--- src/rtl/dut_seq_pkg.sv ---
// Shared types and defaults for the stimulus sequencer slice.
// Optional feature macro used by the top: DUT_SEQ_SIGNATURE_EN.
package dut_seq_pkg;

  localparam int WORD_W_DEF        = 32;
  localparam int NUM_WORDS_DEF     = 3;
  localparam int SETTLE_CYCLES_DEF = 2;

  // Width of an index able to address n items; never narrower than one bit.
  function automatic int idx_width(input int n);
    return (n > 1) ? $clog2(n) : 1;
  endfunction

  localparam int IDX_W_DEF = idx_width(NUM_WORDS_DEF);

  typedef enum logic [1:0] {
    IDLE   = 2'd0,
    SETTLE = 2'd1,
    STREAM = 2'd2
  } state_e;

  typedef logic [IDX_W_DEF-1:0] word_idx_t;

endpackage

--- src/rtl/dut_seq_rsp_serializer.sv ---
// Response stage: captures the packed DUT output in one shot and streams it
// back one word at a time over a valid/ready handshake. Word k of the
// capture is bits [k*WORD_W +: WORD_W].
module dut_seq_rsp_serializer
  import dut_seq_pkg::*;
#(
  parameter int WORD_W    = WORD_W_DEF,
  parameter int NUM_WORDS = NUM_WORDS_DEF,
  parameter int IDX_W     = idx_width(NUM_WORDS_DEF)
) (
  input  logic                        clk_i,
  input  logic                        rst_ni,
  input  logic                        capture_i,
  input  logic [NUM_WORDS*WORD_W-1:0] cap_data_i,
  input  logic                        rsp_ready_i,
  output logic                        rsp_valid_o,
  output logic [IDX_W-1:0]            rsp_idx_o,
  output logic [WORD_W-1:0]           rsp_data_o,
  output logic                        rsp_last_o,
  output logic                        rsp_done_o
);

  localparam logic [IDX_W-1:0] LAST_IDX = IDX_W'(NUM_WORDS - 1);

  logic [NUM_WORDS*WORD_W-1:0] r_cap;
  logic                        r_valid;
  logic [IDX_W-1:0]            r_idx;
  logic                        w_hs;
  logic                        w_at_last;
  logic [WORD_W-1:0]           w_data;

  assign w_hs      = r_valid & rsp_ready_i;
  assign w_at_last = (r_idx == LAST_IDX);

  // Capture the response, then advance the word index on every handshake.
  always_ff @(posedge clk_i or negedge rst_ni) begin
    if (!rst_ni) begin
      r_cap   <= '0;
      r_valid <= 1'b0;
      r_idx   <= '0;
    end else if (capture_i) begin
      r_cap   <= cap_data_i;
      r_valid <= 1'b1;
      r_idx   <= '0;
    end else if (w_hs) begin
      if (w_at_last) begin
        r_valid <= 1'b0;
        r_idx   <= '0;
      end else begin
        r_idx   <= r_idx + 1'b1;
      end
    end
  end

  // Select the captured word addressed by the current index (one-hot OR mux).
  always_comb begin
    w_data = '0;
    for (int k = 0; k < NUM_WORDS; k++) begin
      w_data = w_data | ({WORD_W{r_idx == IDX_W'(k)}} & r_cap[k*WORD_W +: WORD_W]);
    end
  end

  assign rsp_valid_o = r_valid;
  assign rsp_idx_o   = r_idx;
  assign rsp_data_o  = w_data;
  assign rsp_last_o  = w_at_last;
  assign rsp_done_o  = w_hs & w_at_last;

endmodule

--- src/rtl/dut_stim_sequencer.sv ---
// Stimulus sequencer: stages NUM_WORDS input words, applies them as one packed
// vector to the DUT under fuzz, waits SETTLE_CYCLES, captures the packed
// response and streams it back word by word.
// Optional feature: define DUT_SEQ_SIGNATURE_EN to add the sig_o response
// signature (rotate-left-by-one then XOR with each accepted response word).
module dut_stim_sequencer
  import dut_seq_pkg::*;
#(
  parameter  int WORD_W        = WORD_W_DEF,
  parameter  int NUM_WORDS     = NUM_WORDS_DEF,
  parameter  int SETTLE_CYCLES = SETTLE_CYCLES_DEF,
  localparam int IDX_W         = idx_width(NUM_WORDS)
) (
  input  logic                        clk_i,
  input  logic                        rst_ni,
  input  logic                        wr_valid_i,
  output logic                        wr_ready_o,
  input  logic [IDX_W-1:0]            wr_idx_i,
  input  logic [WORD_W-1:0]           wr_data_i,
  input  logic                        start_i,
  output logic                        busy_o,
  output logic [NUM_WORDS*WORD_W-1:0] dut_in_o,
  input  logic [NUM_WORDS*WORD_W-1:0] dut_out_i,
  output logic                        rsp_valid_o,
  input  logic                        rsp_ready_i,
  output logic [IDX_W-1:0]            rsp_idx_o,
  output logic [WORD_W-1:0]           rsp_data_o,
  output logic                        rsp_last_o
`ifdef DUT_SEQ_SIGNATURE_EN
  ,
  output logic [WORD_W-1:0]           sig_o
`endif
);

  localparam int VEC_W = NUM_WORDS * WORD_W;
  localparam int CNT_W = idx_width(SETTLE_CYCLES + 1);

  state_e            r_state;
  logic [VEC_W-1:0]  r_staging;
  logic [VEC_W-1:0]  r_dut_in;
  logic [CNT_W-1:0]  r_cnt;
  logic [VEC_W-1:0]  w_staging_next;
  logic              w_wr_en;
  logic              w_capture;
  logic              w_rsp_done;

  // Writes are only taken while idle; out-of-range slots match no word.
  assign w_wr_en   = wr_valid_i & (r_state == IDLE);
  assign w_capture = (r_state == SETTLE) && (r_cnt == '0);

  // Staging image after this cycle's write, so a same-cycle start sees it.
  always_comb begin
    w_staging_next = r_staging;
    for (int k = 0; k < NUM_WORDS; k++) begin
      w_staging_next[k*WORD_W +: WORD_W] =
        (w_wr_en && (wr_idx_i == IDX_W'(k))) ? wr_data_i : r_staging[k*WORD_W +: WORD_W];
    end
  end

  // Sequencing FSM: apply vector, count settle time, wait for stream to finish.
  always_ff @(posedge clk_i or negedge rst_ni) begin
    if (!rst_ni) begin
      r_state   <= IDLE;
      r_staging <= '0;
      r_dut_in  <= '0;
      r_cnt     <= '0;
    end else begin
      r_staging <= w_staging_next;
      case (r_state)
        IDLE: begin
          if (start_i) begin
            r_dut_in <= w_staging_next;
            r_cnt    <= CNT_W'(SETTLE_CYCLES);
            r_state  <= SETTLE;
          end
        end
        SETTLE: begin
          if (r_cnt != '0) begin
            r_cnt <= r_cnt - 1'b1;
          end else begin
            r_state <= STREAM;
          end
        end
        STREAM: begin
          if (w_rsp_done) begin
            r_state <= IDLE;
          end
        end
        default: begin
          r_state <= IDLE;
        end
      endcase
    end
  end

  dut_seq_rsp_serializer #(
    .WORD_W    (WORD_W),
    .NUM_WORDS (NUM_WORDS),
    .IDX_W     (IDX_W)
  ) u_rsp (
    .clk_i       (clk_i),
    .rst_ni      (rst_ni),
    .capture_i   (w_capture),
    .cap_data_i  (dut_out_i),
    .rsp_ready_i (rsp_ready_i),
    .rsp_valid_o (rsp_valid_o),
    .rsp_idx_o   (rsp_idx_o),
    .rsp_data_o  (rsp_data_o),
    .rsp_last_o  (rsp_last_o),
    .rsp_done_o  (w_rsp_done)
  );

`ifdef DUT_SEQ_SIGNATURE_EN
  logic [WORD_W-1:0] r_sig;
  logic              w_rsp_hs;

  assign w_rsp_hs = rsp_valid_o & rsp_ready_i;

  // Fold every accepted response word into the running signature.
  always_ff @(posedge clk_i or negedge rst_ni) begin
    if (!rst_ni) begin
      r_sig <= '0;
    end else if (w_rsp_hs) begin
      r_sig <= {r_sig[WORD_W-2:0], r_sig[WORD_W-1]} ^ rsp_data_o;
    end
  end

  assign sig_o = r_sig;
`endif

  assign dut_in_o   = r_dut_in;
  assign busy_o     = (r_state != IDLE);
  assign wr_ready_o = (r_state == IDLE);

endmodule

--- config.mk ---
export PLATFORM = ihp-sg13g2
export DESIGN_NAME = dut_stim_sequencer
export DESIGN_NICKNAME = d
export VERILOG_FILES = /design/src/rtl/dut_seq_pkg.sv /design/src/rtl/dut_seq_rsp_serializer.sv /design/src/rtl/dut_stim_sequencer.sv
export SDC_FILE = /design/constraint.sdc
export NUM_CORES = 1
export LEC_CHECK = 0
export ABC_AREA = 0
export BUFFER_PORTS_ARGS = -buffer_cell sg13g2_buf_2
export CAP_MARGIN = 20
export CORE_MARGIN = 24
export CORE_UTILIZATION = 56
export CTS_BUF_LIST = sg13g2_buf_2
export DETAILED_ROUTE_END_ITERATION = 8
export PLACE_DENSITY_LB_ADDON = 0.08
export SETUP_SLACK_MARGIN = 0.3
export SLEW_MARGIN = 20
export SYNTH_ARGS = -nofsm -noshare
export SYNTH_HDL_FRONTEND = slang
export SYNTH_HIERARCHICAL = 1
export SYNTH_SLANG_ARGS = --single-unit
--- constraint.sdc ---
create_clock -name clk_i -period 1.25 [get_ports clk_i]
set_input_delay 0.0625 -clock clk_i [delete_from_list [all_inputs] [get_ports clk_i]]
set_output_delay 0.0625 -clock clk_i [all_outputs]
set_load 0.01 [all_outputs]
--- ihp-sg13g2_excerpts/config.mk ---
# Some lines of ihp-sg13g2/config.mk
# The design's config.mk overrides what is set with ?=.
export DONT_USE_CELLS += \
sg13g2_lgcp_1 \
sg13g2_sighold \
sg13g2_slgcp_1 \
sg13g2_dfrbp_2
export IO_PLACER_V ?= Metal2
export IO_PLACER_H ?= Metal3
export CORE_MARGIN ?= 17.5
export PLACE_DENSITY ?= 0.65
export MIN_ROUTING_LAYER    ?= Metal2
export MAX_ROUTING_LAYER    ?= Metal5
--- ihp-sg13g2_excerpts/tech.lef ---
# Some lines of ihp-sg13g2/lef/sg13g2_tech.lef
LAYER Metal1
  TYPE ROUTING ;
  DIRECTION HORIZONTAL ;
  PITCH 0.42 ;
  WIDTH 0.16 ;
END Metal1
LAYER Metal2
  TYPE ROUTING ;
  DIRECTION VERTICAL ;
  PITCH 0.48 ;
  WIDTH 0.20 ;
END Metal2
LAYER Metal3
  TYPE ROUTING ;
  DIRECTION HORIZONTAL ;
  PITCH 0.42 ;
  WIDTH 0.20 ;
END Metal3
LAYER Metal4
  TYPE ROUTING ;
  DIRECTION VERTICAL ;
  PITCH 0.48 ;
  WIDTH 0.20 ;
END Metal4
LAYER Metal5
  TYPE ROUTING ;
  DIRECTION HORIZONTAL ;
  PITCH 0.42 ;
  WIDTH 0.20 ;
END Metal5
# Some lines of ihp-sg13g2/lef/sg13g2_stdcell.lef
SITE CoreSite
  CLASS CORE ;
  SIZE 0.48 BY 3.78 ;
END CoreSite
--- ihp-sg13g2_excerpts/setRC.tcl ---
# Some lines of ihp-sg13g2/setRC.tcl
# Resistance in kohm and capacitance in pF, per um of wire. Final timing uses extracted values instead.
set_layer_rc -layer Metal2 -resistance 2.53519E-03 -capacitance 1.69121E-04
set_layer_rc -layer Metal3 -resistance 1.54329E-03 -capacitance 1.82832E-04
set_layer_rc -layer Metal4 -resistance 6.31424E-04 -capacitance 1.66454E-04
set_layer_rc -layer Metal5 -resistance 6.84051E-04 -capacitance 8.57431E-05
set_wire_rc -signal -resistance 2.07259E-03 -capacitance 1.73072E-04
set_wire_rc -clock -resistance 2.48603E-03 -capacitance 1.44812E-04
--- ihp-sg13g2_excerpts/cells.lib ---
/* Excerpt of the cell library that the flow read, with its values unchanged. It holds, for a
   selection of cell families, the type with the most instances after synthesis of the first run.
   Some cells of the worst setup path after layout of the first run are included. Some of that
   path's arcs have their delay table, with only the index points near the path's slews and loads.
   Of an arc's conditions, only those that set its delay on the path are kept. Further tables are
   examples, with their first few index points only. Other cells, attributes and tables are omitted.
   */
/* ihp-sg13g2/lib/sg13g2_stdcell_typ_1p20V_25C.lib */
library (sg13g2_stdcell_typ_1p20V_25C) {
  delay_model : table_lookup;
  capacitive_load_unit (1,pf);
  leakage_power_unit : "1pW";
  time_unit : "1ns";
  voltage_unit : "1V";
  nom_temperature : 25;
  nom_voltage : 1.2;
  operating_conditions (sg13g2_stdcell_typ_1p20V_25C) {
    process : 1;
    temperature : 25;
    voltage : 1.2;
  }
  lu_table_template (TIMING_DELAY_7x7ds1) {
    variable_1 : input_net_transition;
    variable_2 : total_output_net_capacitance;
  }
  power_lut_template (passive_POWER_7x1ds1) {
    variable_1 : input_transition_time;
  }
  cell (sg13g2_a21oi_1) {
    area : 9.072;
    cell_leakage_power : 114.477;
    pin (Y) {
      direction : "output";
      function : "!((A1*A2)+B1)";
      max_capacitance : 0.3;
    }
    pin (A1) {
      direction : "input";
      capacitance : 0.00301392;
      rise_capacitance : 0.00298592;
      fall_capacitance : 0.00304192;
    }
    pin (A2) {
      direction : "input";
      capacitance : 0.00304949;
      rise_capacitance : 0.00309582;
      fall_capacitance : 0.00300316;
    }
    pin (B1) {
      direction : "input";
      capacitance : 0.00287829;
      rise_capacitance : 0.0029488;
      fall_capacitance : 0.00280779;
    }
  }
  cell (sg13g2_buf_16) {
    area : 45.36;
    pin (X) {
      direction : "output";
      function : "A";
      max_capacitance : 4.8;
      timing () {
        related_pin : "A";
        timing_sense : positive_unate;
        timing_type : combinational;
        cell_rise (TIMING_DELAY_7x7ds1) {
          index_1 ("0.0186, 0.0966");
          index_2 ("0.001, 0.3744");
          values ( \
            "0.0559696, 0.129942", \
            "0.09361, 0.168776" \
          );
        }
      }
    }
    pin (A) {
      direction : "input";
      capacitance : 0.0170499;
      rise_capacitance : 0.0173358;
      fall_capacitance : 0.016764;
    }
  }
  cell (sg13g2_buf_2) {
    area : 9.072;
    pin (X) {
      direction : "output";
      function : "A";
      max_capacitance : 0.6;
      timing () {
        related_pin : "A";
        timing_sense : positive_unate;
        timing_type : combinational;
        cell_rise (TIMING_DELAY_7x7ds1) {
          index_1 ("0.0966, 0.174");
          index_2 ("0.001, 0.0468");
          values ( \
            "0.0935084, 0.164723", \
            "0.117733, 0.190429" \
          );
        }
      }
    }
    pin (A) {
      direction : "input";
      capacitance : 0.00261926;
      rise_capacitance : 0.002663;
      fall_capacitance : 0.00257552;
    }
  }
  cell (sg13g2_buf_8) {
    area : 23.5872;
    pin (X) {
      direction : "output";
      function : "A";
      max_capacitance : 2.4;
      timing () {
        related_pin : "A";
        timing_sense : positive_unate;
        timing_type : combinational;
        cell_rise (TIMING_DELAY_7x7ds1) {
          index_1 ("0.0186, 0.0966, 0.174");
          index_2 ("0.001, 0.1872");
          values ( \
            "0.0558704, 0.128711", \
            "0.0936785, 0.167695", \
            "0.118276, 0.194256" \
          );
        }
      }
    }
    pin (A) {
      direction : "input";
      capacitance : 0.00856578;
      rise_capacitance : 0.00870885;
      fall_capacitance : 0.00842272;
    }
  }
  cell (sg13g2_dfrbpq_1) {
    area : 48.9888;
    cell_leakage_power : 510.516;
    pin (Q) {
      direction : "output";
      function : "IQ";
      max_capacitance : 0.3;
    }
    pin (CLK) {
      direction : "input";
      capacitance : 0.00276968;
      rise_capacitance : 0.00296935;
      fall_capacitance : 0.00253673;
      internal_power () {
        rise_power (passive_POWER_7x1ds1) {
          index_1 ("0.0186, 0.0966, 0.174");
          values ( \
            "0.0110468, 0.0106605, 0.0106869" \
          );
        }
      }
    }
    pin (D) {
      direction : "input";
      capacitance : 0.00141962;
      rise_capacitance : 0.00140953;
      fall_capacitance : 0.00142972;
    }
    pin (RESET_B) {
      direction : "input";
      capacitance : 0.00508666;
      rise_capacitance : 0.00509659;
      fall_capacitance : 0.00507838;
    }
    ff (IQ,IQN) {
      clear : "RESET_B'";
      clocked_on : "CLK";
      next_state : "D";
    }
  }
  cell (sg13g2_dfrbpq_2) {
    area : 50.8032;
    pin (Q) {
      direction : "output";
      function : "IQ";
      max_capacitance : 0.6;
      timing () {
        related_pin : "CLK";
        timing_sense : non_unate;
        timing_type : rising_edge;
        cell_rise (TIMING_DELAY_7x7ds1) {
          index_1 ("0.0186, 0.0966");
          index_2 ("0.001, 0.0468");
          values ( \
            "0.167479, 0.239245", \
            "0.205028, 0.276785" \
          );
        }
      }
    }
    pin (CLK) {
      direction : "input";
      capacitance : 0.00277906;
      rise_capacitance : 0.00297907;
      fall_capacitance : 0.00254571;
    }
    pin (D) {
      direction : "input";
      capacitance : 0.00142328;
      rise_capacitance : 0.00141333;
      fall_capacitance : 0.00143324;
    }
    pin (RESET_B) {
      direction : "input";
      capacitance : 0.00513072;
      rise_capacitance : 0.00514108;
      fall_capacitance : 0.00512209;
    }
    ff (IQ,IQN) {
      clear : "RESET_B'";
      clocked_on : "CLK";
      next_state : "D";
    }
  }
  cell (sg13g2_mux2_1) {
    area : 18.144;
    cell_leakage_power : 246.339;
    pin (X) {
      direction : "output";
      function : "(!S*A0)+(S*A1)";
      max_capacitance : 0.3;
    }
    pin (A0) {
      direction : "input";
      capacitance : 0.00278055;
      rise_capacitance : 0.00282301;
      fall_capacitance : 0.00273808;
    }
    pin (A1) {
      direction : "input";
      capacitance : 0.00288461;
      rise_capacitance : 0.0029269;
      fall_capacitance : 0.00284232;
    }
    pin (S) {
      direction : "input";
      capacitance : 0.00505031;
      rise_capacitance : 0.00509659;
      fall_capacitance : 0.00500403;
    }
  }
  cell (sg13g2_nand2_2) {
    area : 10.8864;
    pin (Y) {
      direction : "output";
      function : "!(A*B)";
      max_capacitance : 0.6;
      timing () {
        related_pin : "B";
        timing_sense : negative_unate;
        timing_type : combinational;
        cell_fall (TIMING_DELAY_7x7ds1) {
          index_1 ("0.0186, 0.0966");
          index_2 ("0.001, 0.0468, 0.078");
          values ( \
            "0.0335398, 0.133185, 0.199677", \
            "0.0573555, 0.170153, 0.237361" \
          );
        }
      }
    }
    pin (A) {
      direction : "input";
      capacitance : 0.00559162;
      rise_capacitance : 0.00568422;
      fall_capacitance : 0.00549903;
    }
    pin (B) {
      direction : "input";
      capacitance : 0.00571313;
      rise_capacitance : 0.00595231;
      fall_capacitance : 0.00547395;
    }
  }
  cell (sg13g2_nor2b_2) {
    area : 12.7008;
    pin (Y) {
      direction : "output";
      function : "!(A+!B_N)";
      max_capacitance : 0.6;
      timing () {
        related_pin : "B_N";
        timing_sense : positive_unate;
        timing_type : combinational;
        cell_rise (TIMING_DELAY_7x7ds1) {
          index_1 ("0.0186, 0.0966");
          index_2 ("0.001, 0.0468");
          values ( \
            "0.0785573, 0.213982", \
            "0.116584, 0.252127" \
          );
        }
      }
    }
    pin (A) {
      direction : "input";
      capacitance : 0.00567165;
      rise_capacitance : 0.00582798;
      fall_capacitance : 0.00551533;
    }
    pin (B_N) {
      direction : "input";
      capacitance : 0.00268047;
      rise_capacitance : 0.00272502;
      fall_capacitance : 0.00263592;
    }
  }
  cell (sg13g2_o21ai_1) {
    area : 9.072;
    cell_leakage_power : 126.64;
    pin (Y) {
      direction : "output";
      function : "!((A1+A2)*B1)";
      max_capacitance : 0.3;
      timing () {
        related_pin : "B1";
        timing_sense : negative_unate;
        timing_type : combinational;
        when : "(!A1 * A2)";
        cell_rise (TIMING_DELAY_7x7ds1) {
          index_1 ("0.0186, 0.0966, 0.174");
          index_2 ("0.001, 0.0234");
          values ( \
            "0.0262113, 0.103863", \
            "0.049992, 0.147256", \
            "0.0625123, 0.18345" \
          );
        }
      }
    }
    pin (A1) {
      direction : "input";
      capacitance : 0.00337155;
      rise_capacitance : 0.00346418;
      fall_capacitance : 0.00327892;
    }
    pin (A2) {
      direction : "input";
      capacitance : 0.0033406;
      rise_capacitance : 0.00352754;
      fall_capacitance : 0.00315366;
    }
    pin (B1) {
      direction : "input";
      capacitance : 0.00320963;
      rise_capacitance : 0.00329962;
      fall_capacitance : 0.00311964;
    }
  }
}
# Word level (Yosys, flattened, before mapping)
# Index checks and enable logic that the tools add are counted.
# totals
register_bits,295
inputBits,135
out_inout_bits,134
word_cells,60
# op_classes
addsub,2
n_eq_ne,10
mux,16
bitwise,8
n_reduce_logical,17
# ops
op,n
bitwise AND 32 bit,3
two-way mux 32 bit,3
OR 32 bit,2
two-way mux 2 bit,8
nonzero test 2 bit,5
logical NOT 2 bit,4
"== test 2 x 1 -> 1 bit, second input constant",3
"== test 2 bit, second input constant",3
"inequality test 2 x 1 -> 1 bit, second input constant",3
one-hot mux 2 bit (3 select lines),1
AND reduction 3 bit,2
logical AND 1 bit,4
one-hot mux 2 bit (2 select lines),1
AND reduction 2 bit,2
bitwise AND 1 bit,3
two-way mux 1 bit,3
"adder 2 x 1 -> 2 bit, second input constant",1
"inequality test 2 bit, second input constant",1
"subtractor 2 x 1 -> 2 bit, second input constant",1

# Depth between registers and ports, before layout
# Gate-level depths: netlist of the first run.
# logic_depth
ltp_word,4
mapped_depth,7
mapped_depth_nobuf,5

# By module
# Netlist of the first run, hierarchy kept.
# modules_own_cells
module,n_inst,cells_per_inst,area_per_inst_um2
dut_stim_sequencer,1,433,13671.5
dut_seq_rsp_serializer,1,362,8398.9

# Worst setup path before layout of the first run
# No wires, ideal clock.
# synth_path
path_type,flip-flop to flip-flop
from,register r_state[0]
to,register r_dut_in[10] (netlist: dut_in_o[10])
setup_ns,0.122
arrival_time_ns,1.018
slack_ns,0.110
path_stages_with_launch,8
n_path_buf,2
synth_period_minus_slack_ns,1.140
cell_sequence,dfrbpq_1 -> or2_1 -> inv_4 -> and4_1 -> buf_4 -> buf_8 -> mux2_1 -> mux2_1
# synth_between
elab_chain_len,4
# synth_lines
element,line_no,rtl
start: declaration,dut_stim_sequencer.sv:38,state_e r_state;
start signal: assignment,dut_stim_sequencer.sv:63,r_state <= IDLE;
start signal: assignment,dut_stim_sequencer.sv:74,r_state <= SETTLE;
start signal: assignment,dut_stim_sequencer.sv:81,r_state <= STREAM;
logical NOT 2 bit,--,
via wr_ready_o,dut_stim_sequencer.sv:17,"output logic wr_ready_o,"
bitwise AND 1 bit,dut_stim_sequencer.sv:48,assign w_wr_en = wr_valid_i & (r_state == IDLE);
logical AND 1 bit,dut_stim_sequencer.sv:56,(w_wr_en && (wr_idx_i == IDX_W'(k))) ? wr_data_i : r_staging[k*WORD_W +: WORD_W];
two-way mux 32 bit,dut_stim_sequencer.sv:56,
via w_staging_next[10],dut_stim_sequencer.sv:42,logic [VEC_W-1:0] w_staging_next;
end signal: assignment,dut_stim_sequencer.sv:72,r_dut_in <= w_staging_next;
end: declaration,dut_stim_sequencer.sv:40,logic [VEC_W-1:0] r_dut_in;
# The timed path passes the listed nets, and every way through them passes these cells.
# A chain may end at the register's enable or synchronous reset.

# Worst setup path after layout of the first run
# layout_path
from,register u_rsp.r_idx[1] (netlist: u_rsp/rsp_idx_o[1])
to,output rsp_data_o[14]
# layout_between
elab_chain_len,4
# layout_lines
element,line_no,rtl
start: declaration,dut_seq_rsp_serializer.sv:27,logic [IDX_W-1:0] r_idx;
start signal: assignment,dut_seq_rsp_serializer.sv:50,r_idx <= r_idx + 1'b1;
== test 2 x 1 -> 1 bit / logical NOT 2 bit (equally long branches),dut_seq_rsp_serializer.sv:59,w_data = w_data | ({WORD_W{r_idx == IDX_W'(k)}} & r_cap[k*WORD_W +: WORD_W]);
bitwise AND 32 bit,dut_seq_rsp_serializer.sv:59,
OR 32 bit,dut_seq_rsp_serializer.sv:59,
OR 32 bit (*),dut_seq_rsp_serializer.sv:59,
end: declaration,dut_stim_sequencer.sv:27,"output logic [WORD_W-1:0] rsp_data_o,"
# Every way passes the cells marked *; elsewhere a longest branch is shown, timed or not.

# The excerpt's cells in the synthesized netlist of the first run
# synth_cells_by_type
lib_cell,n,area_um2
dfrbpq_1,295,14451.7
mux2_1,288,5225.5
a21oi_1,35,317.5
o21ai_1,35,317.5
nand2_2,30,326.6
buf_8,17,401.0
buf_2,15,136.1
buf_16,4,181.4
nor2b_2,1,12.7
types not in the excerpt (16),75,700.3
all cells,795,22070.3

# Worst setup path after layout of the first run, arc by arc
# Extracted parasitics: loads include the wires, and delays are computed at the effective capacitance, not at the whole load.
# layout_launch
path_type,flip-flop to output port
launch_clock_arrival_ns,0.4944
# layout_arcs
lib_cell,arc,edge_in_out,wire_delay_in_ns,input_transition_ns,load_pF,arc_delay_ns,out_arrival_ns
dfrbpq_2,CLK to Q,rise to rise,0.0000,0.0576,0.0194,0.2149,0.7093
nor2b_2,B_N to Y,rise to rise,0.0004,0.0517,0.0262,0.1690,0.8787
buf_8,A to X,rise to rise,0.0006,0.1281,0.0286,0.1146,0.9938
buf_16,A to X,rise to rise,0.0008,0.0319,0.0340,0.0688,1.0634
buf_16,A to X,rise to rise,0.0006,0.0227,0.0529,0.0680,1.1320
nand2_2,B to Y,rise to fall,0.0010,0.0265,0.0060,0.0470,1.1800
o21ai_1,B1 to Y,fall to rise,0.0001,0.0404,0.0078,0.0580,1.2381
buf_2,A to X,rise to rise,0.0001,0.1118,0.0166,0.1225,1.3607
# layout_path_end
arrival_time_ns,1.3612
required_time_ns,1.1875
slack_ns,-0.1737

==> key figures, run 1 <==
Clocking
  • H-Tree Depth: 4
  • Cts bufs inserted: between 80 and 90
  • Clock slew at reported path FFs: 0.06 ns
  • Bufs on Longest Clock Path: 3
  • Root Buffer: buf_2
  • CTS sink count: 295
  • Clk Latency, worst-skew pair: roughly 0.50 ns
  • CTS tree: built

Worst setup path
  • Slowest CP cell: dfrbpq_2
  • Crit path cell chain: nor2b_2 -> buf_8 -> buf_16 -> buf_16 -> nand2_2 -> o21ai_1 -> buf_2
  • CP delay by family, top: buffers and inverters
  • Crit Path Class: reg -> out
  • Worst setup SP type: flip-flop
  • Worst Setup SP: u_rsp/rsp_idx_o[1]
  • CP Capture Type: output port
  • WP buf/inv: 4
  • Slowest Stage Delay on Critical Path: around 0.21 ns
  • Reg2reg start: r_state[1]
  • CP most frequent cell: buf_16
  • WP data required: ~1.2 ns
  • Worst Path Arrival: 1.36 ns
  • Peak fanout along the critical path: 6

STA
  • Minimum clock period: 1.42 ns
  • FMAX: 702 MHz
  • Final Hold Vio Count: 0
  • Max-fanout violation count: 1
  • Slew Limit Fails: 0
  • Post-route clock skew: 0.0255 ns
  • Final Cycle Share: 114%
  • Worst Tran Pin Value: 0.244 ns
  • Post-route setup slack: -0.174 ns
  • Slew Limit Headroom: 90.3%
  • RSZ-0062 raised after global routing: true
  • Final hold slack: about 0.096 ns
  • Final setup fails: 33

Layout
  • Share of cells above drive strength 1: 40.2%
  • Syn-to-layout area delta: 44.3%
  • # diodes: 0
  • Finished Layout Cells: 1,534
  • Fill count: 1,148
  • Nets: ~1,600

Die
  • Num rows: 51
  • Die Span X: between 200 and 250 um
  • Die area: 0.0608 mm^2
  • Die H: 247 um
  • Initial Util: 57.8%
  • CORE AREA: 0.0382 mm^2
  • # IOs: 269
  • # Taps: 0

Min path
  • HP Class: in -> reg
  • Hold_sp: wr_idx_i[1]

Synth
  • Post-Syn Nets: 930
  • Mapped Cells: 795
  • Distinct cells, synth: 25
  • Register area share after synthesis: 65.5%
  • Cell area after synthesis: 0.0221 mm^2
  • Yosys reg bits: 295
  • Synth Flop Type: dfrbpq_1
  • Yosys warns: 4
  • Mapped Avg Cell Area: roughly 28 um^2

Run status
  • Failing checks: max-fanout violations, negative setup slack
  • Status: finished with violations

Detailed routing
  • DR pass1 iterations: 4
  • Routed length per instance: around 34 um
  • WL Metal4: 1460 um
  • 1st-iter DRT viols: 613
  • Via count: 8,827
  • Final ANT Viol Nets: 0
  • # DRC: 0
  • Vias per inst: 5.75
  • Routed length on Metal2: 28,400 um
  • Final wirelength: 51,500 um
  • Metal3 routed WL: around 22,000 um

Place
  • Post-Place Cells: 1,154
  • Dpl ws: between 0.02 and 0.03 ns
  • Gpl congestion: between 0.5 and 0.6
  • # port buffers: 268
  • Post-DP HPWL: 33,300 um

Global routing
  • First-pass GRT wire length: 72,900 um
  • GRT Overall Usage: 10.5%
  • Vias in the first global route: 9,345
  • Pin count of the biggest net entering global routing: 17
  • Grt total ovfl: 0
  • Initial antenna violation count: 1

Power and ir drop
  • Max VDD drop: 8.11 mV
  • Leakage Power: 0.756 uW
  • Power Density: 542 mW/mm^2

Run
  • MaxCap Viol Count: 0
[placed cells by master, fill, tap and decap left out]
| cell type | instances |
|---|---|
| buf_2 | 397 |
| mux2_1 | 288 |
| dfrbpq_1 | 244 |
| dlygate4sd3_1 | 133 |
| buf_1 | 122 |
| buf_8 | 55 |
| dfrbpq_2 | 51 |
| buf_16 | 50 |
| o21ai_1 | 35 |
| nand2_2 | 31 |
| inv_1 | 28 |
| a21oi_1 | 27 |
| nor2b_1 | 23 |
| nor2b_2 | 10 |
| a21oi_2 | 8 |
| buf_4 | 5 |
| nand2_1 | 5 |
| inv_2 | 4 |
| nand4_1 | 3 |
| nor3_2 | 3 |
| nor2_1 | 3 |
| or2_1 | 2 |
| inv_4 | 1 |
| and4_2 | 1 |
| nand2b_1 | 1 |
| and2_2 | 1 |
| a22oi_1 | 1 |
| or3_1 | 1 |
| a21o_1 | 1 |
[what timing repair did]
action,4_1_cts,5_1_grt
endpoints found under the setup margin,320,386
gates cloned,0,0
hold buffers,131,2
resized for setup,161,116
endpoints found under the hold margin,300,3
setup buffers,84,36
pin swaps,10,12
[logic make-up (layout without fill, tap and decap cells)]
group	after synthesis	in the layout	synth area share [%]
compound gates	72	72	2.98
buf+inv	56	795	4.15
flops	295	295	65.5
mux	288	288	23.7
simple gates	84	84	3.71
[synthesized netlist by cell type, types with 4 or more instances]
cell type / instances / area, um^2
a21oi_1: 35 / 318
buf_1: 6 / 43.5
buf_16: 4 / 181
buf_2: 15 / 136
buf_4: 8 / 116
buf_8: 17 / 401
dfrbpq_1: 295 / 14500
inv_1: 5 / 27.2
mux2_1: 288 / 5230
nand2_1: 6 / 43.5
nand2_2: 30 / 327
nor2b_1: 32 / 290
o21ai_1: 35 / 318
[registers in the layout, summed over array words and instances, names as in the netlist]
| signal | count |
|---|---|
| r_staging | 96 |
| r_state | 2 |
| dut_in_o | 96 |
| u_rsp/r_cap | 96 |
| u_rsp/rsp_valid_o | 1 |
| u_rsp/rsp_idx_o | 2 |
| r_cnt | 2 |
[metal layers]
layer | vias to the layer above | part of all wire (%) | track usage [%]
Metal5 | - | 0.037 | 0
Metal3 | 168 | 42 | 16.0
Metal1 | 4462 | - | -
Metal2 | 4193 | 55 | 26.6
Metal4 | 4 | 2.8 | 0.339
[worst register-to-register path, stage delays in order, from the launching register on]
cell	delay, ns
dfrbpq_2	0.20
or2_1	0.13
inv_4	0.05
and4_2	0.20
buf_8	0.11
buf_16	0.09
mux2_1	0.19
mux2_1	0.14
[where the power goes]
| group | total [uW] | switching (uW) | internal [uW] |
|---|---|---|---|
| Combinational | 629 | 259 | 370 |
| Sequential | 12700 | 0 | 12700 |
| Clock | 3960 | 2330 | 1630 |
| Total | 17300 | 2590 | 14700 |
[stage by stage]
step | utilization, % | area (um^2) | TNS (ns) | power [uW]
2_1_floorplan | - | 22400 | 0 | 12900
3_3_place_gp | 66.0 | 25200 | 0 | 13200
3_5_place_dp | 66.0 | 25200 | 0 | 13200
4_1_cts | 80.4 | 30700 | -3.84 | 17200
5_1_grt | 83.3 | 31800 | -8.25 | 17700
6_report | 83.3 | 31800 | -4.42 | 17300
[worst paths after layout]
| path | to | slack [ns] | cells past startpoint |
|---|---|---|---|
| setup / recovery | rsp_data_o[14] | -0.17 | 7 |
| hold / removal | r_staging[6] | 0.1 | 5 |
| setup reg to reg | dut_in_o[31] | 0.04 | 7 |
| hold reg to reg | u_rsp/r_cap[31] | 0.32 | 1 |
| max in group asynchronous | u_rsp/r_cap[29] | 0.49 | 5 |
| min in group asynchronous | dut_in_o[43] | 0.32 | 3 |
[layout make-up]
type	count	area, um^2	area share [%]
sequential	295	14500	45.7
multi-input combinational	444	6810	21.4
clock buffer	100	907	2.85
inverter	6	39.9	0.125
clock inverter	27	152	0.479
timing repair buffer	662	9390	29.5
(Power assumes the default switching activity.)
==> run 2: changes to the inputs <==
--- a/config.mk
+++ b/config.mk
@@ -9,7 +9,7 @@
 export BUFFER_PORTS_ARGS = -buffer_cell sg13g2_buf_2
 export CAP_MARGIN = 20
 export CORE_MARGIN = 24
-export CORE_UTILIZATION = 56
+export CORE_UTILIZATION = 55
 export CTS_BUF_LIST = sg13g2_buf_2
 export DETAILED_ROUTE_END_ITERATION = 8
 export PLACE_DENSITY_LB_ADDON = 0.08
@@ -17,5 +17,4 @@
 export SLEW_MARGIN = 20
 export SYNTH_ARGS = -nofsm -noshare
 export SYNTH_HDL_FRONTEND = slang
-export SYNTH_HIERARCHICAL = 1
 export SYNTH_SLANG_ARGS = --single-unit
==> run 2 against run 1 <==
The run still ends with max-fanout violations, negative setup slack unresolved; clock-buffer cell count fell by 3; non-clock buffer count increased by 16; largest cell class unchanged; highest routed layer unchanged; die area fell by 0.25%; sequential power increased by 65%; critical path type unchanged; sequential share of layout area fell by 0.58 points; clock power is 1% higher; final cell count rose by 1.6%; via count is 2.0% higher; combinational power increased to 23 times the previous value; global-route usage down 0.094 points; final area is 1.5% higher; critical path depth unchanged.
==> key figures, run 2 <==
Run status
  • Status: finished with violations (unchanged)
  • Failing checks: max-fanout violations, negative setup slack (unchanged)

STA
  • Post-route clock skew: 0.0523 ns (was 0.0255 ns)
  • Post-route setup slack: -0.248 ns (was -0.174 ns)
  • Final setup fails: 34 (was 33)
  • Final hold slack: 0.101 ns (was 0.0962 ns)
  • Slew Limit Fails: 0 (unchanged)
  • Final Cycle Share: 120% (was 114%)
  • Slew Limit Headroom: 89.8% (was 90.3%)
  • Worst Tran Pin Value: 0.257 ns (was 0.244 ns)
  • RSZ-0062 raised after global routing: true (unchanged)
  • Final Hold Vio Count: 0 (unchanged)
  • FMAX: 667 MHz (was 702 MHz)
  • Minimum clock period: 1.50 ns (was 1.42 ns)
  • Max-fanout violation count: 1 (unchanged)

Clocking
  • CTS tree: built (unchanged)
  • Cts bufs inserted: 85 (was 82)
  • Bufs on Longest Clock Path: 3 (unchanged)
  • H-Tree Depth: 4 (unchanged)
  • Clock slew at reported path FFs: 0.07 ns (was 0.06 ns)
  • Clk Latency, worst-skew pair: 0.51 ns (was 0.50 ns)
  • Root Buffer: buf_2 (unchanged)
  • CTS sink count: 295 (unchanged)

Worst setup path
  • Reg2reg start: r_state[0] (was r_state[1])
  • Crit Path Class: reg -> out (unchanged)
  • WP data required: 1.19 ns (about the same)
  • Slowest CP cell: dfrbpq_2 (unchanged)
  • Worst Path Arrival: 1.44 ns (was 1.36 ns)
  • Crit path cell chain: buf_2 -> buf_8 -> buf_16 -> and2_1 -> a21oi_1 -> o21ai_1 -> buf_2 (was nor2b_2 -> buf_8 -> buf_16 -> buf_16 -> nand2_2 -> o21ai_1 -> buf_2)
  • WP buf/inv: 4 (unchanged)
  • CP most frequent cell: buf_2 (was buf_16)
  • CP Capture Type: output port (unchanged)
  • Peak fanout along the critical path: 8 (was 6)
  • Worst setup SP type: flip-flop (unchanged)
  • Slowest Stage Delay on Critical Path: 0.26 ns (was 0.21 ns)
  • CP delay by family, top: buffers and inverters (unchanged)
  • Worst Setup SP: u_rsp.rsp_idx_o[0] (was u_rsp/rsp_idx_o[1])

Global routing
  • First-pass GRT wire length: 72,300 um (was 72,900 um)
  • Grt total ovfl: 0 (unchanged)
  • Pin count of the biggest net entering global routing: 17 (unchanged)
  • Initial antenna violation count: 1 (unchanged)
  • GRT Overall Usage: 10.4% (was 10.5%)
  • Vias in the first global route: 9,509 (was 9,345)

Layout
  • Syn-to-layout area delta: 49.5% (was 44.3%)
  • Most frequent cells in the layout: buf_2, mux2_1, dfrbpq_1, buf_1, dlygate4sd3_1 (was buf_2, mux2_1, dfrbpq_1, dlygate4sd3_1, buf_1)
  • Final core utilization: 84.7% (was 83.3%)
  • Final Cell Area: 0.0323 mm^2 (was 0.0318 mm^2)
  • Fill count: 1,075 (was 1,148)
  • Share of cells above drive strength 1: 37.5% (was 40.2%)
  • # diodes: 0 (unchanged)
  • Multi-input logic area: 0.00673 mm^2 (was 0.00681 mm^2)
  • Most common cell after layout, fill and taps aside: buf_2 (unchanged)
  • Sequential cell area: 0.0146 mm^2 (was 0.0145 mm^2)
  • Nets: 1,645 (was 1,626)

Synth
  • Synth top area cells: dfrbpq_1, mux2_1, a21oi_1 (was dfrbpq_1, mux2_1, buf_8)
  • Post-Syn Nets: 929 (was 930)
  • Synth top area share: 66.9% (was 65.5%)
  • Count leader, synth: dfrbpq_1 (unchanged)
  • Synth Flop Type: dfrbpq_1 (unchanged)
  • Mapped Avg Cell Area: 27.2 um^2 (was 27.8 um^2)
  • Commonest cells in the synthesized netlist: dfrbpq_1, mux2_1, a21oi_1, o21ai_1, nand2_1 (was dfrbpq_1, mux2_1, a21oi_1, o21ai_1, nor2b_1)
  • Yosys warns: 1 (was 4)
  • Yosys top cell by area: dfrbpq_1 (unchanged)
  • Register area share after synthesis: 66.9% (was 65.5%)
  • Mapped Cells: 794 (was 795)
  • Cell area after synthesis: 0.0216 mm^2 (was 0.0221 mm^2)
  • Yosys reg bits: 295 (unchanged)
  • Distinct cells, synth: 20 (was 25)

Detailed routing
  • Routed length per instance: 33.5 um (about the same)
  • Final wirelength: 52,200 um (was 51,500 um)
  • # DRC: 0 (unchanged)
  • DR pass1 iterations: 4 (unchanged)
  • Via count: 9,001 (was 8,827)
  • Final ANT Viol Nets: 0 (unchanged)
  • 1st-iter DRT viols: 596 (was 613)
  • Vias per inst: 5.78 (was 5.75)

Place
  • # port buffers: 268 (unchanged)
  • Placed inst area: 0.0249 mm^2 (was 0.0252 mm^2)
  • Post-DP HPWL: 33,100 um (was 33,300 um)
  • Dpl ws: 0.00569 ns (was 0.0272 ns)
  • Gpl congestion: 0.580 (was 0.581)

Die
  • CORE AREA: 0.0381 mm^2 (was 0.0382 mm^2)
  • Die area: 0.0606 mm^2 (was 0.0608 mm^2)
  • Die H: 246 um (was 247 um)
  • Die Span X: 246 um (was 247 um)
  • # Taps: 0 (unchanged)
  • # IOs: 269 (unchanged)
  • Num rows: 51 (unchanged)
  • Initial Util: 56.7% (was 57.8%)

Run
  • MaxCap Viol Count: 0 (unchanged)

Power and ir drop
  • Leakage Power: 0.749 uW (was 0.756 uW)
  • Power Density: 1220 mW/mm^2 (was 542 mW/mm^2)
  • Max VDD drop: 13.0 mV (was 8.11 mV)
  • Total power: 39,500 uW (was 17,300 uW)

Min path
  • Hold_sp: dut_out_i[63] (was wr_idx_i[1])
  • HP Class: in -> reg (unchanged)
run 2: changes by cell type in the layout (fill, tap and decap cells not counted), sizes merged, moves of 2 or more:
cell / previous run / this run
nor2b: 33 / 2
nand2: 36 / 34
nand3: 0 / 3
nand4: 3 / 1
and2: 1 / 33
inv: 33 / 43
nor2: 3 / 7
or2: 2 / 0
buf: 629 / 641
run 2: worst reg2reg max path, stage delays in order (launching register included):
cell and delay [ns]:
dfrbpq_2 0.21, buf_2 0.08, nand2b_1 0.08, buf_1 0.09, nor3_2 0.13, buf_2 0.14
buf_16 0.10, buf_16 0.08, mux2_1 0.15
run 2: final timing paths:
path | cells past startpoint | to | slack (ns)
worst max register to register | 8 | u_rsp.r_cap[71] | 0.03
worst min-delay path | 3 | u_rsp.r_cap[63] | 0.10
worst min register to register | 1 | u_rsp.r_cap[48] | 0.32
min in group asynchronous | 3 | r_staging[55] | 0.36
worst max-delay path | 7 | rsp_data_o[0] | -0.25
max in group asynchronous | 5 | r_staging[91] | 0.37
run 2: cell type report:
class | instances | share of cell area, %
Clock buffer | 97 | 2.72
Clock inverter | 38 | 0.651
Timing Repair Buffer | 678 | 30.6
Multi-Input combinational cell | 445 | 20.8
Inverter | 5 | 0.0955
Sequential cell | 295 | 45.1
run 2: what timing repair did:
item                                    in CTS  in global routing
hold buffers                               131                  3
pin swaps                                   14                 16
setup buffers                               71                 68
endpoints found under the hold margin      296                  9
cloned                                       0                  0
resized for setup                          193                152
endpoints found under the setup margin     321                412
run 2: kinds of logic (layout without fill, tap and decap cells):
family                 count (synthesis)  in the layout  synth area share [%]
and+or+nand+nor                       84             84                  3.21
muxes                                288            288                  24.2
buffers and inverters                 54            818                  2.62
AOI/OAI and AO/OA                     73             73                  3.11
DFF                                  295            295                  66.9
run 2: power by group:
part | internal, uW | switching (uW)
Combinational | 9200 | 5220
Clock | 1610 | 2400
Sequential | 19400 | 1650
Total | 30200 | 9260
run 2: layer usage:
metal,wire length (um),share of wire [%],track usage (%),vias up
Metal5,24,0.046,0,-
Metal4,1940,3.7,0.262,6
Metal3,22400,43,16.5,220
Metal2,27900,53,25.7,4269
Metal1,-,-,-,4506
run 2: per-stage QoR:
| step | setup TNS, ns | std cells |
|---|---|---|
| 2_1_floorplan | 0 | 794 |
| 3_3_place_gp | 0 | 1148 |
| 3_5_place_dp | 0 | 1150 |
| 4_1_cts | -4.17 | 1487 |
| 5_1_grt | -9.90 | 1558 |
| 6_report | -5.55 | 1558 |
==> run 3: changes to the inputs <==
==> constraint.sdc (replaced) <==
create_clock -name clk_i -period 1.57 [get_ports clk_i]
set_input_delay 0.0785 -clock clk_i [delete_from_list [all_inputs] [get_ports clk_i]]
set_output_delay 0.0785 -clock clk_i [all_outputs]
set_load 0.01 [all_outputs]
==> run 3 against run 2 <==
The flow finishes with violations (max-fanout violations); largest cell class unchanged; final area shrank 12%; sequential share of layout area grew 5.5 points; die area is the same; utilization shrank 9.8 points; final cell count shrank 8.9%; non-clock buffer count shrank 134; combinational power shrank 42%; sequential power shrank 21%.
==> key figures, run 3 (same netlist as run 2, synthesis figures left out) <==
Run status
  • Status: finished with violations (unchanged)
  • Failing checks: max-fanout violations (was max-fanout violations, negative setup slack)

Place
  • Post-DP HPWL: 33,800 um (was 33,100 um)
  • Dpl ws: 0.272 ns (was 0.00569 ns)
  • Post-Place Cells: 1,142 (was 1,150)
  • # port buffers: 268 (unchanged)
  • Gpl congestion: 0.571 (was 0.580)
  • Placed inst area: 0.0247 mm^2 (was 0.0249 mm^2)

Global routing
  • Pin count of the biggest net entering global routing: 17 (unchanged)
  • GRT Overall Usage: 10.2% (was 10.4%)
  • Initial antenna violation count: 1 (unchanged)
  • First-pass GRT wire length: 70,300 um (was 72,300 um)
  • Grt total ovfl: 0 (unchanged)
  • Vias in the first global route: 9,046 (was 9,509)

Clocking
  • H-Tree Depth: 4 (unchanged)
  • Bufs on Longest Clock Path: 3 (unchanged)
  • Root Buffer: buf_2 (unchanged)
  • Clk Latency, worst-skew pair: 0.49 ns (was 0.51 ns)
  • CTS sink count: 295 (unchanged)
  • Cts bufs inserted: 83 (was 85)
  • CTS tree: built (unchanged)
  • Clock slew at reported path FFs: 0.07 ns (about the same)

Die
  • # Taps: 0 (unchanged)
  • # IOs: 269 (unchanged)
  • Initial Util: 56.7% (unchanged)
  • Num rows: 51 (unchanged)
  • Die area: 0.0606 mm^2 (unchanged)
  • Die Span X: 246 um (unchanged)
  • Die H: 246 um (unchanged)
  • CORE AREA: 0.0381 mm^2 (unchanged)

Layout
  • Final Cell Area: 0.0286 mm^2 (was 0.0323 mm^2)
  • Syn-to-layout area delta: 32.2% (was 49.5%)
  • Fill count: 1,419 (was 1,075)
  • Nets: 1,509 (was 1,645)
  • Most common cell after layout, fill and taps aside: buf_2 (unchanged)
  • Finished Layout Cells: 1,419 (was 1,558)
  • # diodes: 0 (unchanged)
  • Share of cells above drive strength 1: 33.0% (was 37.5%)
  • Most frequent cells in the layout: buf_2, dfrbpq_1, mux2_1, dlygate4sd3_1, buf_1 (was buf_2, mux2_1, dfrbpq_1, buf_1, dlygate4sd3_1)

Detailed routing
  • Vias per inst: 5.83 (was 5.78)
  • Final wirelength: 48,400 um (was 52,200 um)
  • 1st-iter DRT viols: 485 (was 596)
  • Routed length per instance: 34.1 um (was 33.5 um)
  • Via count: 8,266 (was 9,001)
  • # DRC: 0 (unchanged)
  • Final ANT Viol Nets: 0 (unchanged)
  • DR pass1 iterations: 4 (unchanged)

STA
  • Post-route clock skew: 0.0228 ns (was 0.0523 ns)
  • Final Hold Vio Count: 0 (unchanged)
  • RSZ-0062 raised after global routing: true (unchanged)
  • Post-route setup slack: 0.122 ns (was -0.248 ns)
  • Max-fanout violation count: 1 (unchanged)
  • Final hold slack: 0.139 ns (was 0.101 ns)
  • FMAX: 691 MHz
  • Final Cycle Share: 92.2%
  • Slew Limit Fails: 0 (unchanged)
  • Minimum clock period: 1.45 ns
  • Slew Limit Headroom: 89.5% (was 89.8%)
  • Worst Tran Pin Value: 0.263 ns (was 0.257 ns)
  • Final setup fails: 0 (was 34)

Worst setup path
  • Crit Path Class: reg -> out (unchanged)
  • Worst Path Arrival: 1.37 ns (was 1.44 ns)
  • Peak fanout along the critical path: 5 (was 8)
  • Worst setup SP type: flip-flop (unchanged)
  • WP data required: 1.49 ns (was 1.19 ns)
  • CP Capture Type: output port (unchanged)

Power and ir drop
  • Max VDD drop: 13.6 mV (was 13.0 mV)
  • Leakage Power: 0.861 uW (was 0.749 uW)
  • Power Density: 979 mW/mm^2 (was 1220 mW/mm^2)

Run
  • MaxCap Viol Count: 0 (unchanged)

Min path
  • HP Class: in -> reg (unchanged)
-- run 3: cell count changes in the layout (fill, tap and decap cells not counted), moves of 4 or more --
| cell | previous run | this run |
|---|---|---|
| buf_1 | 159 | 68 |
| buf_8 | 86 | 21 |
| dfrbpq_1 | 230 | 293 |
| dfrbpq_2 | 65 | 2 |
| buf_2 | 342 | 392 |
| buf_16 | 49 | 3 |
| buf_4 | 5 | 23 |
| nor2_1 | 1 | 6 |
| nor2_2 | 6 | 1 |
| inv_2 | 4 | 0 |
-- run 3: final cells by class --
cell class | count | area [um^2] | share of cell area [%]
timing repair buffer | 544 | 6320 | 22.1
sequential | 295 | 14500 | 50.6
inverter | 5 | 32.7 | 0.114
clock inverter | 33 | 185 | 0.648
multi-input combinational | 445 | 6690 | 23.4
clock buffer | 97 | 880 | 3.08
-- run 3: path summary, 6_finish.rpt --
path,start,end,slack (ns),depth (start not counted)
setup / recovery,u_rsp.rsp_idx_o[0],rsp_data_o[16],0.12,6
hold / removal,dut_out_i[61],u_rsp.r_cap[61],0.14,3
setup reg to reg,r_state[0],u_rsp.r_cap[58],0.37,6
hold reg to reg,u_rsp.r_cap[34],u_rsp.r_cap[34],0.32,1
max in group asynchronous,rst_ni,u_rsp.r_cap[72],0.70,5
min in group asynchronous,rst_ni,r_staging[86],0.40,3
-- run 3: through the flow --
| stage | power [uW] | util (%) | setup TNS, ns |
|---|---|---|---|
| final | 28000 | 74.9 | 0 |
| after global routing | 29200 | 74.9 | -0.0559 |
| after CTS | 27600 | 74.1 | 0 |
| after detailed placement | 24100 | 64.7 | 0 |
| after global placement | 23900 | 64.7 | 0 |
| after floorplan | 20900 | - | 0 |
-- run 3: repair_timing --
action,in CTS,in global routing
resized for setup,60,46
pin swaps,4,11
endpoints found under the setup margin,84,181
setup buffers,7,6
hold endpoints to repair,295,10
hold buffers,131,3
-- run 3: metal layers --
layer   track usage (%)  up-vias  wire (um)
Metal1                -     4218          -
Metal2             24.8     3889      25500
Metal3             16.4      154      21400
Metal4            0.382        5       1520
Metal5                0        -         21
-- run 3: critical path, stage by stage, from the launching register on --
cell	delay, ns
dfrbpq_2	0.25
buf_8	0.11
buf_16	0.07
and2_1	0.10
a21oi_2	0.04
o21ai_1	0.17
buf_2	0.14
-- run 3: power by group --
part           switching (uW)  total, uW  internal, uW
clock network            1800       3080          1270
logic                    3490       8380          4890
registers                1210      16500         15300
